===== src/rtl/id_ex_pipeline_register.sv =====
// ---------------------------------------------------------------------------
// id_ex_pipeline_register
//
// Boundary register between the decode (ID) and execute (EX) stages of the
// five-stage pipeline. Decoded operands, immediate, shift amount, register
// indices, the 3-bit ALU code and the memory/write-back control flags are
// captured at the end of decode and presented to EX one cycle later.
//
// Ports
//   clk                 rising-edge clock
//   rst_n               asynchronous active-low reset (contents become a bubble)
//   stall_i             hold the current contents (load-use hazard)
//   flush_i             replace the contents with a bubble; wins over stall_i
//   id_valid_i          decode holds a real instruction
//   id_pc_i             PC+4 of the decoded instruction
//   id_rs_data_i        register-file read data, port A
//   id_rt_data_i        register-file read data, port B
//   id_imm_i            extended immediate
//   id_shamt_i          shift amount field
//   id_rs_i/rt_i/rd_i   source / destination register indices
//   id_alu_control_i    ALU op code consumed directly by the ALU
//   id_alu_src_i        operand2 select, forwarded untouched to EX
//   id_reg_write_i, id_mem_read_i, id_mem_write_i, id_mem_to_reg_i
//                       control flags
//   wb_reg_write_i      write-back stage writes the register file this cycle
//   wb_rd_i             write-back destination index
//   wb_data_i           write-back value
//   ex_*_o              registered copies of the id_* fields, plus ex_valid_o
// ---------------------------------------------------------------------------
module id_ex_pipeline_register #(
  parameter int DATA_W     = 32,
  parameter int REG_ADDR_W = 5
) (
  input  logic                  clk,
  input  logic                  rst_n,
  input  logic                  stall_i,
  input  logic                  flush_i,
  input  logic                  id_valid_i,
  input  logic [DATA_W-1:0]     id_pc_i,
  input  logic [DATA_W-1:0]     id_rs_data_i,
  input  logic [DATA_W-1:0]     id_rt_data_i,
  input  logic [DATA_W-1:0]     id_imm_i,
  input  logic [4:0]            id_shamt_i,
  input  logic [REG_ADDR_W-1:0] id_rs_i,
  input  logic [REG_ADDR_W-1:0] id_rt_i,
  input  logic [REG_ADDR_W-1:0] id_rd_i,
  input  logic [2:0]            id_alu_control_i,
  input  logic                  id_alu_src_i,
  input  logic                  id_reg_write_i,
  input  logic                  id_mem_read_i,
  input  logic                  id_mem_write_i,
  input  logic                  id_mem_to_reg_i,
  input  logic                  wb_reg_write_i,
  input  logic [REG_ADDR_W-1:0] wb_rd_i,
  input  logic [DATA_W-1:0]     wb_data_i,
  output logic                  ex_valid_o,
  output logic [DATA_W-1:0]     ex_pc_o,
  output logic [DATA_W-1:0]     ex_rs_data_o,
  output logic [DATA_W-1:0]     ex_rt_data_o,
  output logic [DATA_W-1:0]     ex_imm_o,
  output logic [4:0]            ex_shamt_o,
  output logic [REG_ADDR_W-1:0] ex_rs_o,
  output logic [REG_ADDR_W-1:0] ex_rt_o,
  output logic [REG_ADDR_W-1:0] ex_rd_o,
  output logic [2:0]            ex_alu_control_o,
  output logic                  ex_alu_src_o,
  output logic                  ex_reg_write_o,
  output logic                  ex_mem_read_o,
  output logic                  ex_mem_write_o,
  output logic                  ex_mem_to_reg_o
);

  typedef struct packed {
    logic                  valid;
    logic [DATA_W-1:0]     pc;
    logic [DATA_W-1:0]     rs_data;
    logic [DATA_W-1:0]     rt_data;
    logic [DATA_W-1:0]     imm;
    logic [4:0]            shamt;
    logic [REG_ADDR_W-1:0] rs;
    logic [REG_ADDR_W-1:0] rt;
    logic [REG_ADDR_W-1:0] rd;
    logic [2:0]            alu_control;
    logic                  alu_src;
    logic                  reg_write;
    logic                  mem_read;
    logic                  mem_write;
    logic                  mem_to_reg;
  } entry_t;

  entry_t entry_q, entry_d;
  entry_t load_entry, hold_entry;

  // Register 0 is hard-wired, so a write-back to it must never be forwarded.
  logic wb_live;
  assign wb_live = wb_reg_write_i && (wb_rd_i != '0);

  // Entry captured from decode. A non-valid decode slot becomes an all-zero
  // bubble so EX/MEM can never act on stale control flags.
  always_comb begin
    load_entry = '0;
    if (id_valid_i) begin
      load_entry.valid       = 1'b1;
      load_entry.pc          = id_pc_i;
      load_entry.rs_data     = (wb_live && (wb_rd_i == id_rs_i)) ? wb_data_i : id_rs_data_i;
      load_entry.rt_data     = (wb_live && (wb_rd_i == id_rt_i)) ? wb_data_i : id_rt_data_i;
      load_entry.imm         = id_imm_i;
      load_entry.shamt       = id_shamt_i;
      load_entry.rs          = id_rs_i;
      load_entry.rt          = id_rt_i;
      load_entry.rd          = id_rd_i;
      load_entry.alu_control = id_alu_control_i;
      load_entry.alu_src     = id_alu_src_i;
      load_entry.reg_write   = id_reg_write_i;
      load_entry.mem_read    = id_mem_read_i;
      load_entry.mem_write   = id_mem_write_i;
      load_entry.mem_to_reg  = id_mem_to_reg_i;
    end
  end

  // While stalled the operands keep tracking write-back, otherwise a value
  // retired during the stall would be lost to the held instruction.
  always_comb begin
    hold_entry = entry_q;
    if (entry_q.valid && wb_live) begin
      if (wb_rd_i == entry_q.rs) hold_entry.rs_data = wb_data_i;
      if (wb_rd_i == entry_q.rt) hold_entry.rt_data = wb_data_i;
    end
  end

  // Flush beats stall so a taken branch can squash an instruction that is
  // simultaneously waiting on a load-use hazard.
  always_comb begin
    entry_d = load_entry;
    if (flush_i) begin
      entry_d = '0;
    end else if (stall_i) begin
      entry_d = hold_entry;
    end
  end

  always_ff @(posedge clk or negedge rst_n) begin
    if (!rst_n) begin
      entry_q <= '0;
    end else begin
      entry_q <= entry_d;
    end
  end

  assign ex_valid_o       = entry_q.valid;
  assign ex_pc_o          = entry_q.pc;
  assign ex_rs_data_o     = entry_q.rs_data;
  assign ex_rt_data_o     = entry_q.rt_data;
  assign ex_imm_o         = entry_q.imm;
  assign ex_shamt_o       = entry_q.shamt;
  assign ex_rs_o          = entry_q.rs;
  assign ex_rt_o          = entry_q.rt;
  assign ex_rd_o          = entry_q.rd;
  assign ex_alu_control_o = entry_q.alu_control;
  assign ex_alu_src_o     = entry_q.alu_src;
  assign ex_reg_write_o   = entry_q.reg_write;
  assign ex_mem_read_o    = entry_q.mem_read;
  assign ex_mem_write_o   = entry_q.mem_write;
  assign ex_mem_to_reg_o  = entry_q.mem_to_reg;

endmodule


===== config.mk =====
export PLATFORM = ihp-sg13g2
export DESIGN_NAME = id_ex_pipeline_register
export DESIGN_NICKNAME = d
export VERILOG_FILES = /design/src/rtl/id_ex_pipeline_register.sv
export SDC_FILE = /design/constraint.sdc
export NUM_CORES = 1
export LEC_CHECK = 0
export BUFFER_PORTS_ARGS = -buffer_cell sg13g2_buf_4
export CAP_MARGIN = 20
export CORE_MARGIN = 18
export CORE_UTILIZATION = 40
export DETAILED_ROUTE_END_ITERATION = 10
export PLACE_DENSITY = 0.76
export SKIP_CTS_REPAIR_TIMING = 1
export SLEW_MARGIN = 20
export SYNTH_ARGS = -nofsm -noshare
export SYNTH_HDL_FRONTEND = slang
export SYNTH_SLANG_ARGS = --single-unit

===== constraint.sdc =====
create_clock -name clk -period 1.55 [get_ports clk]
set_input_delay 0.155 -clock clk [delete_from_list [all_inputs] [get_ports clk]]
set_output_delay 0.155 -clock clk [all_outputs]
set_load 0.02 [all_outputs]

# Yosys cells after proc, flatten, opt, wreduce, memory -nomap -nowiden
# Index checks and enable logic that the tools add are counted.
[op_classes] n_mux=8 n_eq_ne=8 n_reduce_logical=7
[ops] op="$mux W157" count=3
[ops] op="$mux W32" count=4
[ops] op="$mux W64" count=1
[ops] op="$eq A5 B5 Y1" count=4
[ops] op="$ne A3 B1 Y1 const B" count=3
[ops] op="$reduce_bool A5 Y1" count=1
[ops] op="$logic_and A1 B1 Y1" count=4
[ops] op="$reduce_and A2 Y1" count=2
[ops] op="$ne A2 B1 Y1 const B" count=1
[word_totals] input_bits=199 out_inout_bits=157 register_bits=157 elab_cells=38

# Logic depth before layout (Yosys ltp)
# Gate-level depths: netlist of run 1.
[depth] ltp_word=7 mapped_depth=8 ltp_nobuf=5

# Worst setup path after synthesis of run 1
# No wires, ideal clock.
[synth_path] path_type="input to register" start="input port wb_rd_i[2]" end="register entry_q, in the netlist ex_rs_data_o[0]" arrival_ns=1.003 setup_time_ns=0.138 cell_stages=8 path_buffers=3 setup_slack_ns=0.408 path_cell_list="buf_8 > nor4_2 > a21oi_1 > nand4_1 > buf_4 > buf_8 > mux2_1 > a221oi_1"
[synth_via] elab_chain_len=7
[synth_rtl] item="from (decl)" line_no="54" source="input logic [REG_ADDR_W-1:0] wb_rd_i,"
[synth_rtl] item="$reduce_bool A5 Y1" line_no="96" source="assign wb_live = wb_reg_write_i && (wb_rd_i != '0);"
[synth_rtl] item="$logic_and A1 B1 Y1" line_no="96"
[synth_rtl] item="$logic_and A1 B1 Y1" line_no="105" source="load_entry.rs_data = (wb_live && (wb_rd_i == id_rs_i)) ? wb_data_i : id_rs_data_i;"
[synth_rtl] item="$mux W32" line_no="105"
[synth_rtl] item="$mux W157" line_no="102" source="if (id_valid_i) begin"
[synth_rtl] item="$mux W157" line_no="137" source="end else if (stall_i) begin"
[synth_rtl] item="$mux W157" line_no="135" source="if (flush_i) begin"
[synth_rtl] item="to (signal assigned)" line_no="146" source="entry_q <= entry_d;"
[synth_rtl] item="to (decl)" line_no="91" source="entry_t entry_q, entry_d;"
# Several ways; a longest one is shown, not always the timed one. The select of a mux whose other input is x is not followed.
# A chain may end at the register's enable or synchronous reset.

# Final worst setup path of run 1
[layout_path] start="input port id_rt_i[3]" end="register entry_q, in the netlist ex_rt_data_o[19]"
[layout_via] elab_chain_len=6
[layout_rtl] item="from (decl)" line_no="45" source="input logic [REG_ADDR_W-1:0] id_rt_i,"
[layout_rtl] item="$eq A5 B5 Y1" line_no="106" source="load_entry.rt_data = (wb_live && (wb_rd_i == id_rt_i)) ? wb_data_i : id_rt_data_i;"
[layout_rtl] item="$logic_and A1 B1 Y1" line_no="106"
[layout_rtl] item="$mux W32" line_no="106"
[layout_rtl] item="$mux W157" line_no="102"
[layout_rtl] item="$mux W157" line_no="137"
[layout_rtl] item="$mux W157" line_no="135"
# Every way passes these cells. The select of a mux whose other input is x is not followed.

==> metrics.cfg, run 1 <==
[worst_setup_path]
start_kind = input port
worstPathMaxFanout = 8
r2r_cells = 7
cp.arrival_ns = 1.67
endpoint_kind = register
rrSetupSlack_ns = 0.22
crit_required_ns = 1.76
r2r_end = ex_rs_data_o[9]
setup.worst_path.class = in2reg
reg2reg_from = ex_rs_o[0]

[sta]
hold_viol = 1
fmax_mhz = 687
drv_slew = 0
hold_ws_ns = -0.00353
period_share_pct = 94.0
tns_ns = 0
fin_skew_ns = 0.00480
period_minus_slack_ns = 1.46
worstMarginPinSlew_ns = 0.237
setup_viol = 0
rsz0062_at_grt = false
slew_headroom_pct = 90.5
drv_fanout = 1

[routing]
wirelength_mm = 47.1
routed_via_density = 6.09
wire_per_inst_um = 34.3
vias = 8378
drtAntennaViolNets = 0
first_pass_iters = 5
post-route-drc-count = 0
drt_iter0_drc = 540

[global_route]
grt_pass1_vias = 8146
antenna_found_initial = 0
overflow = 0
grt_usage_pct = 10.7
grt_pass1_wl_mm = 61.4
grt_start_max_net_pins = 17

[floorplanning]
ios = 356
die_h_um = 225
rows = 49
coreArea_um2 = 34900
die_w_um = 225
dieArea_um2 = 50600
initial_core_util_pct = 40.9
n_tap_cell = 0

[logic_synthesis]
synth_top_area_share_pct = 53.8
yosys.area.top_type = dfrbpq_1
synth.cell_area_um2 = 14300
synth.distinct_cells = 23
syn_inst = 811
seq_area_frac_synth_pct = 53.8
yosys_warnings = 1
ys_top_cells_by_area = dfrbpq_1 (54%), mux2_1 (8.1%), a22oi_1 (7.0%)
synthFlopType = dfrbpq_1
ys_ff_latch = 157
avgSynthCellArea_um2 = 17.6
syn_nets = 1010

[power_and_ir_drop]
power.share.combinational_pct = 12.2
ir_worst_vdd_mv = 19.8
p_per_area_nw_per_um2 = 513
pwr-share-seq_pct = 49.8
p_leak_nw = 1020
clock_power_share_pct = 38.0
power.switching_mw = 2.14
p_sw_share_pct = 18.3
p_int_mw = 9.56

[worst_hold_path]
holdPathEnd = ex_shamt_o[2]
hp-start = id_shamt_i[2]
min_path_cells = 3
hp-class = in2reg

[cells_and_area]
diodes = 0
fin_area_um2 = 22800
final_common_cell = buf_4
syn_to_final_growth_pct = 59.6
drive_gt1_share_pct = 32.0
mostFrequentLayoutCells = buf_4 (360), inv_1 (161), dfrbpq_1 (157), buf_1 (113), nand2_1 (99)
nets = 1573

[flow_run]
drv_cap = 0

[clock_network]
clockRootBuffer = buf_8
cts.sink_count = 157
cts_buffers = 49
clockBufferDepth = 3
clock_latency_ns = 0.37
cts_tree = built
htreeDepth = 5
path_clk_slew_ns = 0.03

[place]
place_congestion = 0.612
dp_hpwl_mm = 34.1
portBuffers = 355
dpl_cell_area_um2 = 19800

[outcome]
status = finished, violations left
violations = hold timing, fanout limit

-- per-stage QoR --
step                util (%)  std cells  hold slack (ns)  power (mW)  setup slack, ns
global route            65.3       1375         -0.00162        12.0           0.0201
global placement        56.7       1232            0.295        7.08            0.161
CTS                     61.1       1285          -0.0613        11.5            0.215
floorplan                  -        811            0.252        6.34            0.408
finish                  65.3       1375         -0.00353        11.7           0.0935
detailed placement      56.7       1233            0.296        7.10           0.0974
-- cell type report --
class | count | area [um^2]
fill | 1528 | 12100
timing repair buffer | 588 | 7860
sequential | 157 | 7690
multi-input combinational | 420 | 4890
clock buffer | 49 | 1500
inverter | 158 | 860
clock inverter | 3 | 16.3
-- worst max-delay path: stages --
cell and delay, ns:
dlygate4sd3_1 0.38, buf_4 0.09, xor2_1 0.10, nor3_2 0.12, nand4_1 0.21, buf_8 0.15
buf_2 0.14, mux2_1 0.16, a221oi_1 0.15
-- routing by layer --
metal,GRT usage (%),wire length (um)
Metal2,24.3,23000
Metal3,19.0,21800
Metal4,0,2320
Metal5,0,10
-- state kept, by name, summed over array words and instances (netlist names) --
register	flops
ex_imm_o	32
ex_pc_o	32
ex_rs_data_o	32
ex_rt_data_o	32
ex_rd_o	5
ex_rs_o	5
ex_rt_o	5
ex_shamt_o	5
ex_alu_control_o	3
ex_alu_src_o	1
ex_mem_read_o	1
ex_mem_to_reg_o	1
ex_mem_write_o	1
ex_reg_write_o	1
ex_valid_o	1
-- power by group through the flow --
stage / sequential, mW / combinational, mW / clock, mW
floorplan: 5.96 / 0.381 / 0
global placement: 5.86 / 1.22 / 0
detailed placement: 5.86 / 1.24 / 0
CTS: 5.82 / 1.25 / 4.46
global route: 5.84 / 1.52 / 4.66
finish: 5.82 / 1.43 / 4.45
-- how the worst max path moves through the flow --
stage          cells after the start  slack, ns                to  startpoint
5_1_grt                            9       0.02  ex_rs_data_o[20]  id_rs_i[0]
3_3_place_gp                       8       0.16  ex_rs_data_o[27]  wb_rd_i[2]
2_1_floorplan                      8       0.41   ex_rs_data_o[0]  wb_rd_i[2]
4_1_cts                            7       0.22   ex_rs_data_o[9]  ex_rs_o[0]
6_report                           9       0.09  ex_rt_data_o[19]  id_rt_i[3]
3_5_place_dp                       8        0.1  ex_rs_data_o[20]  wb_rd_i[2]
-- Yosys cell counts, types with 4 or more instances --
| cell | instances |
|---|---|
| a21oi_1 | 65 |
| buf_2 | 14 |
| buf_1 | 40 |
| a221oi_1 | 66 |
| xnor2_1 | 4 |
| a22oi_1 | 92 |
| buf_4 | 9 |
| dfrbpq_1 | 157 |
| inv_1 | 158 |
| mux2_1 | 64 |
| buf_8 | 13 |
| nand2_1 | 99 |
| xor2_1 | 14 |
-- cell families (layout without fill, tap and decap cells) --
family                 after synthesis  in the layout  share of synthesized area [%]
buffers and inverters              234            798                           12.0
flip-flops                         157            157                           53.8
AO/OA/AOI/OAI                      226            226                           18.1
XOR/XNOR                            18             18                           1.83
AND/OR/NAND/NOR                    112            112                           6.12
multiplexers                        64             64                           8.13
Power figures use the tool's default switching activity.
==> inputs of run 2 (changes only) <==
--- a/config.mk
+++ b/config.mk
@@ -7,6 +7,7 @@
 export LEC_CHECK = 0
 export BUFFER_PORTS_ARGS = -buffer_cell sg13g2_buf_4
 export CAP_MARGIN = 20
+export CORE_ASPECT_RATIO = 1.2
 export CORE_MARGIN = 18
 export CORE_UTILIZATION = 40
 export DETAILED_ROUTE_END_ITERATION = 10
==> constraint.sdc (replaced) <==
create_clock -name clk -period 1.55 [get_ports clk]
set_input_delay 0.0775 -clock clk [delete_from_list [all_inputs] [get_ports clk]]
set_output_delay 0.0775 -clock clk [all_outputs]
set_load 0.02 [all_outputs]
==> run 2 against run 1 <==
Utilization rose by 3.3 points. Largest power group unchanged. The run still ends with hold timing, fanout limit unresolved. Die area rose by 0.11%. First-iteration DRC count rose by 60%. Critical endpoint is now ex_rt_data_o[0].
==> metrics.cfg, run 2 (synthesis results as in run 1) <==
[sta]
fmax_mhz = 691
fin_skew_ns = 0.00609
tns_ns = 0
drv_slew = 0
setup_viol = 0
worstMarginPinSlew_ns = 0.580
drv_fanout = 1
hold_ws_ns = -0.0127
period_share_pct = 93.3
slew_headroom_pct = 76.9
period_minus_slack_ns = 1.45
rsz0062_at_grt = false
hold_viol = 3

[routing]
wirelength_mm = 49.4
wire_per_inst_um = 34.1
drt_iter0_drc = 863
post-route-drc-count = 0
drtAntennaViolNets = 0
routed_via_density = 6.12
vias = 8881
first_pass_iters = 4

[worst_setup_path]
crit_path_frequent_cell = buf_4
rrSetupSlack_ns = 0.16
slowest_delay_ns = 0.38
endpoint_kind = register
r2r_end = ex_rs_data_o[23]
r2r_cells = 6
reg2reg_from = ex_rs_o[0]
worstPathCellList = dlygate4sd3_1 -> buf_4 -> xor2_1 -> nor3_2 -> nand4_1 -> buf_4 -> buf_1 -> mux2_1 -> a221oi_1
setup.worst_path.class = in2reg
cp.arrival_ns = 1.66
crit_required_ns = 1.77
crit_slowest_cell = dlygate4sd3_1
start_kind = input port
worstPathMaxFanout = 8

[cells_and_area]
nets = 1648
final_cells = 1450
n_fill_cell = 1462
fin_area_um2 = 24100
syn_to_final_growth_pct = 68.9
final_common_cell = buf_4
mostFrequentLayoutCells = buf_4 (360), dlygate4sd3_1 (176), inv_1 (161), dfrbpq_1 (157), buf_1 (101)
diodes = 0
utilization_pct = 68.6
drive_gt1_share_pct = 30.4

[floorplanning]
die_h_um = 243
rows = 54
dieArea_um2 = 50700
initial_core_util_pct = 40.6
coreArea_um2 = 35200
die_w_um = 209
ios = 356
n_tap_cell = 0

[clock_network]
cts.sink_count = 157
cts_buffers = 49
cts_tree = built
htreeDepth = 5
clockRootBuffer = buf_8
clockBufferDepth = 3
clock_latency_ns = 0.37
path_clk_slew_ns = 0.03

[outcome]
violations = hold timing, fanout limit
status = finished, violations left

[worst_hold_path]
holdPathEnd = ex_rt_data_o[10]
min_path_cells = 4
hp-class = in2reg
hp-start = id_rt_data_i[10]

[power_and_ir_drop]
pwr-share-seq_pct = 49.1
p_per_area_nw_per_um2 = 491
p_int_mw = 9.68
clock_power_share_pct = 37.6
ir_worst_vdd_mv = 12.7
p_sw_share_pct = 18.4
p_leak_nw = 974
power.switching_mw = 2.19
power.share.combinational_pct = 13.3

[global_route]
grt_pass1_vias = 8025
grt_usage_pct = 10.6
antenna_found_initial = 0
grt_start_max_net_pins = 17
overflow = 0
grt_pass1_wl_mm = 60.1

[place]
portBuffers = 355
dp_hpwl_mm = 33.7
dpl_cell_area_um2 = 19700
place_congestion = 0.613
dp_cells = 1222

[flow_run]
drv_cap = 0

-- run 2: cell count changes in the layout (fill, tap and decap cells not counted), sizes merged --
cell,change
dlygate4sd3,+86
buf,-11
-- run 2: worst max-delay path, delay by kind of cell --
family          cells  cell delay, ns
buf+inv             4            0.83
simple gates        2            0.33
xor+xnor            1            0.11
mux                 1            0.17
compound gates      1            0.14
-- run 2: power groups by stage --
stage          Combinational, mW  Clock [mW]  Sequential (mW)
2_1_floorplan              0.381           0             5.96
5_1_grt                     1.67        4.67             5.84
3_3_place_gp                1.22           0             5.86
6_report                    1.58        4.46             5.83
3_5_place_dp                1.23           0             5.86
4_1_cts                     1.24        4.47             5.82
-- run 2: per-layer routing --
layer	vias to the layer above	routed length, um	GRT usage (%)
Metal3	428	21100	17.7
Metal2	4259	25400	24.8
Metal5	-	0	0
Metal4	0	2930	0.458
Metal1	4194	-	-
-- run 2: per-stage QoR --
stage	setup slack [ns]	total power [mW]
2_1_floorplan	0.443	6.34
3_3_place_gp	0.153	7.07
3_5_place_dp	0.113	7.09
4_1_cts	0.155	11.5
5_1_grt	0.0247	12.2
6_report	0.104	11.9
-- run 2: layout make-up --
| class | count | area (um^2) | area share, % |
|---|---|---|---|
| sequential | 157 | 7690 | 31.9 |
| clock buffer | 49 | 1500 | 6.23 |
| timing repair buffer | 663 | 9180 | 38.0 |
| inverter | 158 | 860 | 3.56 |
| clock inverter | 3 | 16.3 | 0.0676 |
| multi-input combinational | 420 | 4890 | 20.2 |
-- run 2: worst max-delay path by stage --
stage / endpoint / start / depth (start not counted) / slack (ns)
3_5_place_dp: ex_rt_data_o[4] / wb_rd_i[4] / 8 / 0.11
3_3_place_gp: ex_rt_data_o[28] / wb_rd_i[4] / 8 / 0.15
2_1_floorplan: ex_rs_data_o[0] / ex_rs_o[0] / 6 / 0.44
5_1_grt: ex_rt_data_o[0] / id_rt_i[0] / 9 / 0.02
6_report: ex_rt_data_o[0] / id_rt_i[3] / 9 / 0.10
4_1_cts: ex_rs_data_o[23] / ex_rs_o[0] / 6 / 0.15
==> inputs of run 3 (changes only) <==
--- a/config.mk
+++ b/config.mk
@@ -5,12 +5,13 @@
 export SDC_FILE = /design/constraint.sdc
 export NUM_CORES = 1
 export LEC_CHECK = 0
-export BUFFER_PORTS_ARGS = -buffer_cell sg13g2_buf_4
+export BUFFER_PORTS_ARGS = -buffer_cell sg13g2_buf_2
 export CAP_MARGIN = 20
 export CORE_ASPECT_RATIO = 1.2
 export CORE_MARGIN = 18
 export CORE_UTILIZATION = 40
 export DETAILED_ROUTE_END_ITERATION = 10
+export HOLD_SLACK_MARGIN = 0.06
 export PLACE_DENSITY = 0.76
 export SKIP_CTS_REPAIR_TIMING = 1
 export SLEW_MARGIN = 20
==> run 3 against run 2 <==
The flow finishes with violations (fanout limit). Fmax decreased by 4.9%. Sequential share of layout area increased by 2.2 points. Hold slack improved by 0.13 ns. Clock power about the same. Largest power group unchanged.
==> metrics.cfg, run 3 (synthesis results as in run 1) <==
[place]
portBuffers = 355
place_congestion = 0.621
dp_hpwl_mm = 32.8

[worst_setup_path]
slowest_delay_ns = 0.37
r2r_end = ex_rs_data_o[31]
crit_required_ns = 1.76
critPathTopFamily = buffers and inverters
worstSetupEndpoint = ex_rs_data_o[22]
start_kind = input port
crit_slowest_cell = dlygate4sd3_1
rrSetupSlack_ns = 0.10
cp-startpoint = id_valid_i
worstPathMaxFanout = 8
reg2reg_from = ex_rs_o[0]
r2r_cells = 7
endpoint_kind = register
worstPathCellList = dlygate4sd3_1 -> buf_2 -> nor2b_2 -> buf_1 -> buf_1 -> nand2_1 -> mux2_1 -> a221oi_1
cp.arrival_ns = 1.74
worst-path-stages = 8
critPathBufInv = 4
setup.worst_path.class = in2reg
crit_path_frequent_cell = buf_1

[power_and_ir_drop]
pwr-share-seq_pct = 49.7
p_per_area_nw_per_um2 = 519
p_int_mw = 9.50
p_sw_share_pct = 18.8
clock_power_share_pct = 38.3
power.share.combinational_pct = 12.0
power.switching_mw = 2.20
ir_worst_vdd_mv = 12.1
p_leak_nw = 1020
power_mw = 11.7

[clock_network]
clock_latency_ns = 0.37
clockRootBuffer = buf_8
cts.sink_count = 157
clockBufferDepth = 3
cts_buffers = 49
path_clk_slew_ns = 0.03
htreeDepth = 5
cts_tree = built

[worst_hold_path]
hp-class = in2async

[sta]
period_share_pct = 98.2
drv_slew = 0
fmax_mhz = 657
period_minus_slack_ns = 1.52
hold_viol = 0
drv_fanout = 1
hold_ws_ns = 0.119
slew_headroom_pct = 86.5
setup_viol = 0
fin_skew_ns = 0.0129
worstMarginPinSlew_ns = 0.338

[outcome]
status = finished, violations left
violations = fanout limit

[routing]
drt_iter0_drc = 863
first_pass_iters = 5
wl_metal4_mm = 4.70
vias = 9308
metal3_wirelength_mm = 21.0
post-route-drc-count = 0
wl_metal2_mm = 25.1
wirelength_mm = 50.9
drtAntennaViolNets = 0
routed_via_density = 6.26
wire_per_inst_um = 34.2

[cells_and_area]
mostFrequentLayoutCells = buf_2 (375), dlygate4sd3_1 (191), inv_1 (161), dfrbpq_1 (157), buf_1 (127)
diodes = 0
drive_gt1_share_pct = 29.4
final_common_cell = buf_2
syn_to_final_growth_pct = 57.8
n_fill_cell = 1578
nets = 1685

[floorplanning]
die_h_um = 243
initial_core_util_pct = 40.6
ios = 356
n_tap_cell = 0
rows = 54
die_w_um = 209
coreArea_um2 = 35200
dieArea_um2 = 50700

[global_route]
antenna_found_initial = 0
grt_pass1_vias = 7957
grt_pass1_wl_mm = 58.6
grt_start_max_net_pins = 17
overflow = 0
grt_usage_pct = 10.3

[flow_run]
drv_cap = 0

run 3: cell types whose count changed in the layout (fill, tap and decap cells not counted):
cell,before,now
buf_1,101,127
buf_2,18,375
buf_8,41,39
buf_4,360,1
dlygate4sd3_1,176,191
run 3: routing by layer:
| metal | track usage [%] | up-vias | part of all wire, % |
|---|---|---|---|
| Metal1 | - | 4273 | - |
| Metal2 | 24.2 | 4382 | 49 |
| Metal3 | 17.1 | 649 | 41 |
| Metal4 | 0.337 | 4 | 9.2 |
| Metal5 | 0 | - | 0.063 |
run 3: power groups by stage:
| stage | clock network, mW | registers (mW) | logic (mW) |
|---|---|---|---|
| floorplan | 0 | 5.96 | 0.381 |
| global placement | 0 | 5.85 | 1.01 |
| detailed placement | 0 | 5.85 | 1.03 |
| CTS | 4.48 | 5.81 | 1.04 |
| global route | 4.70 | 5.83 | 1.49 |
| finish | 4.49 | 5.82 | 1.40 |
run 3: layout make-up:
class,instances,area (um^2),share of cell area (%)
clock inverters,3,16.3,0.0724
multi-input cells,420,4890,21.7
repair buffers,700,7600,33.7
flip-flops and latches,157,7690,34.1
clock buffers,49,1500,6.67
inverters,158,860,3.81
run 3: per-stage QoR:
| stage | cells | util (%) | setup slack, ns | TNS, ns | instance area (um^2) |
|---|---|---|---|---|---|
| after floorplan | 811 | - | 0.443 | 0 | 14300 |
| after detailed placement | 1241 | 50.9 | -0.219 | -5.65 | 17900 |
| after CTS | 1293 | 55.2 | 0.141 | 0 | 19400 |
| after global placement | 1238 | 50.8 | -0.156 | -3.64 | 17900 |
| final | 1487 | 64.1 | 0.0285 | 0 | 22600 |
| after global routing | 1487 | 64.1 | -0.0809 | -0.449 | 22600 |
run 3: how the worst min path moves through the flow:
stage	end	slack (ns)	cells after the start
6_report	ex_pc_o[3]	0.12	2
5_1_grt	ex_imm_o[27]	0.09	2
4_1_cts	ex_pc_o[22]	-0.15	3
3_5_place_dp	ex_pc_o[19]	0.26	3
3_3_place_gp	ex_imm_o[27]	0.25	3
2_1_floorplan	ex_alu_control_o[0]	0.17	0
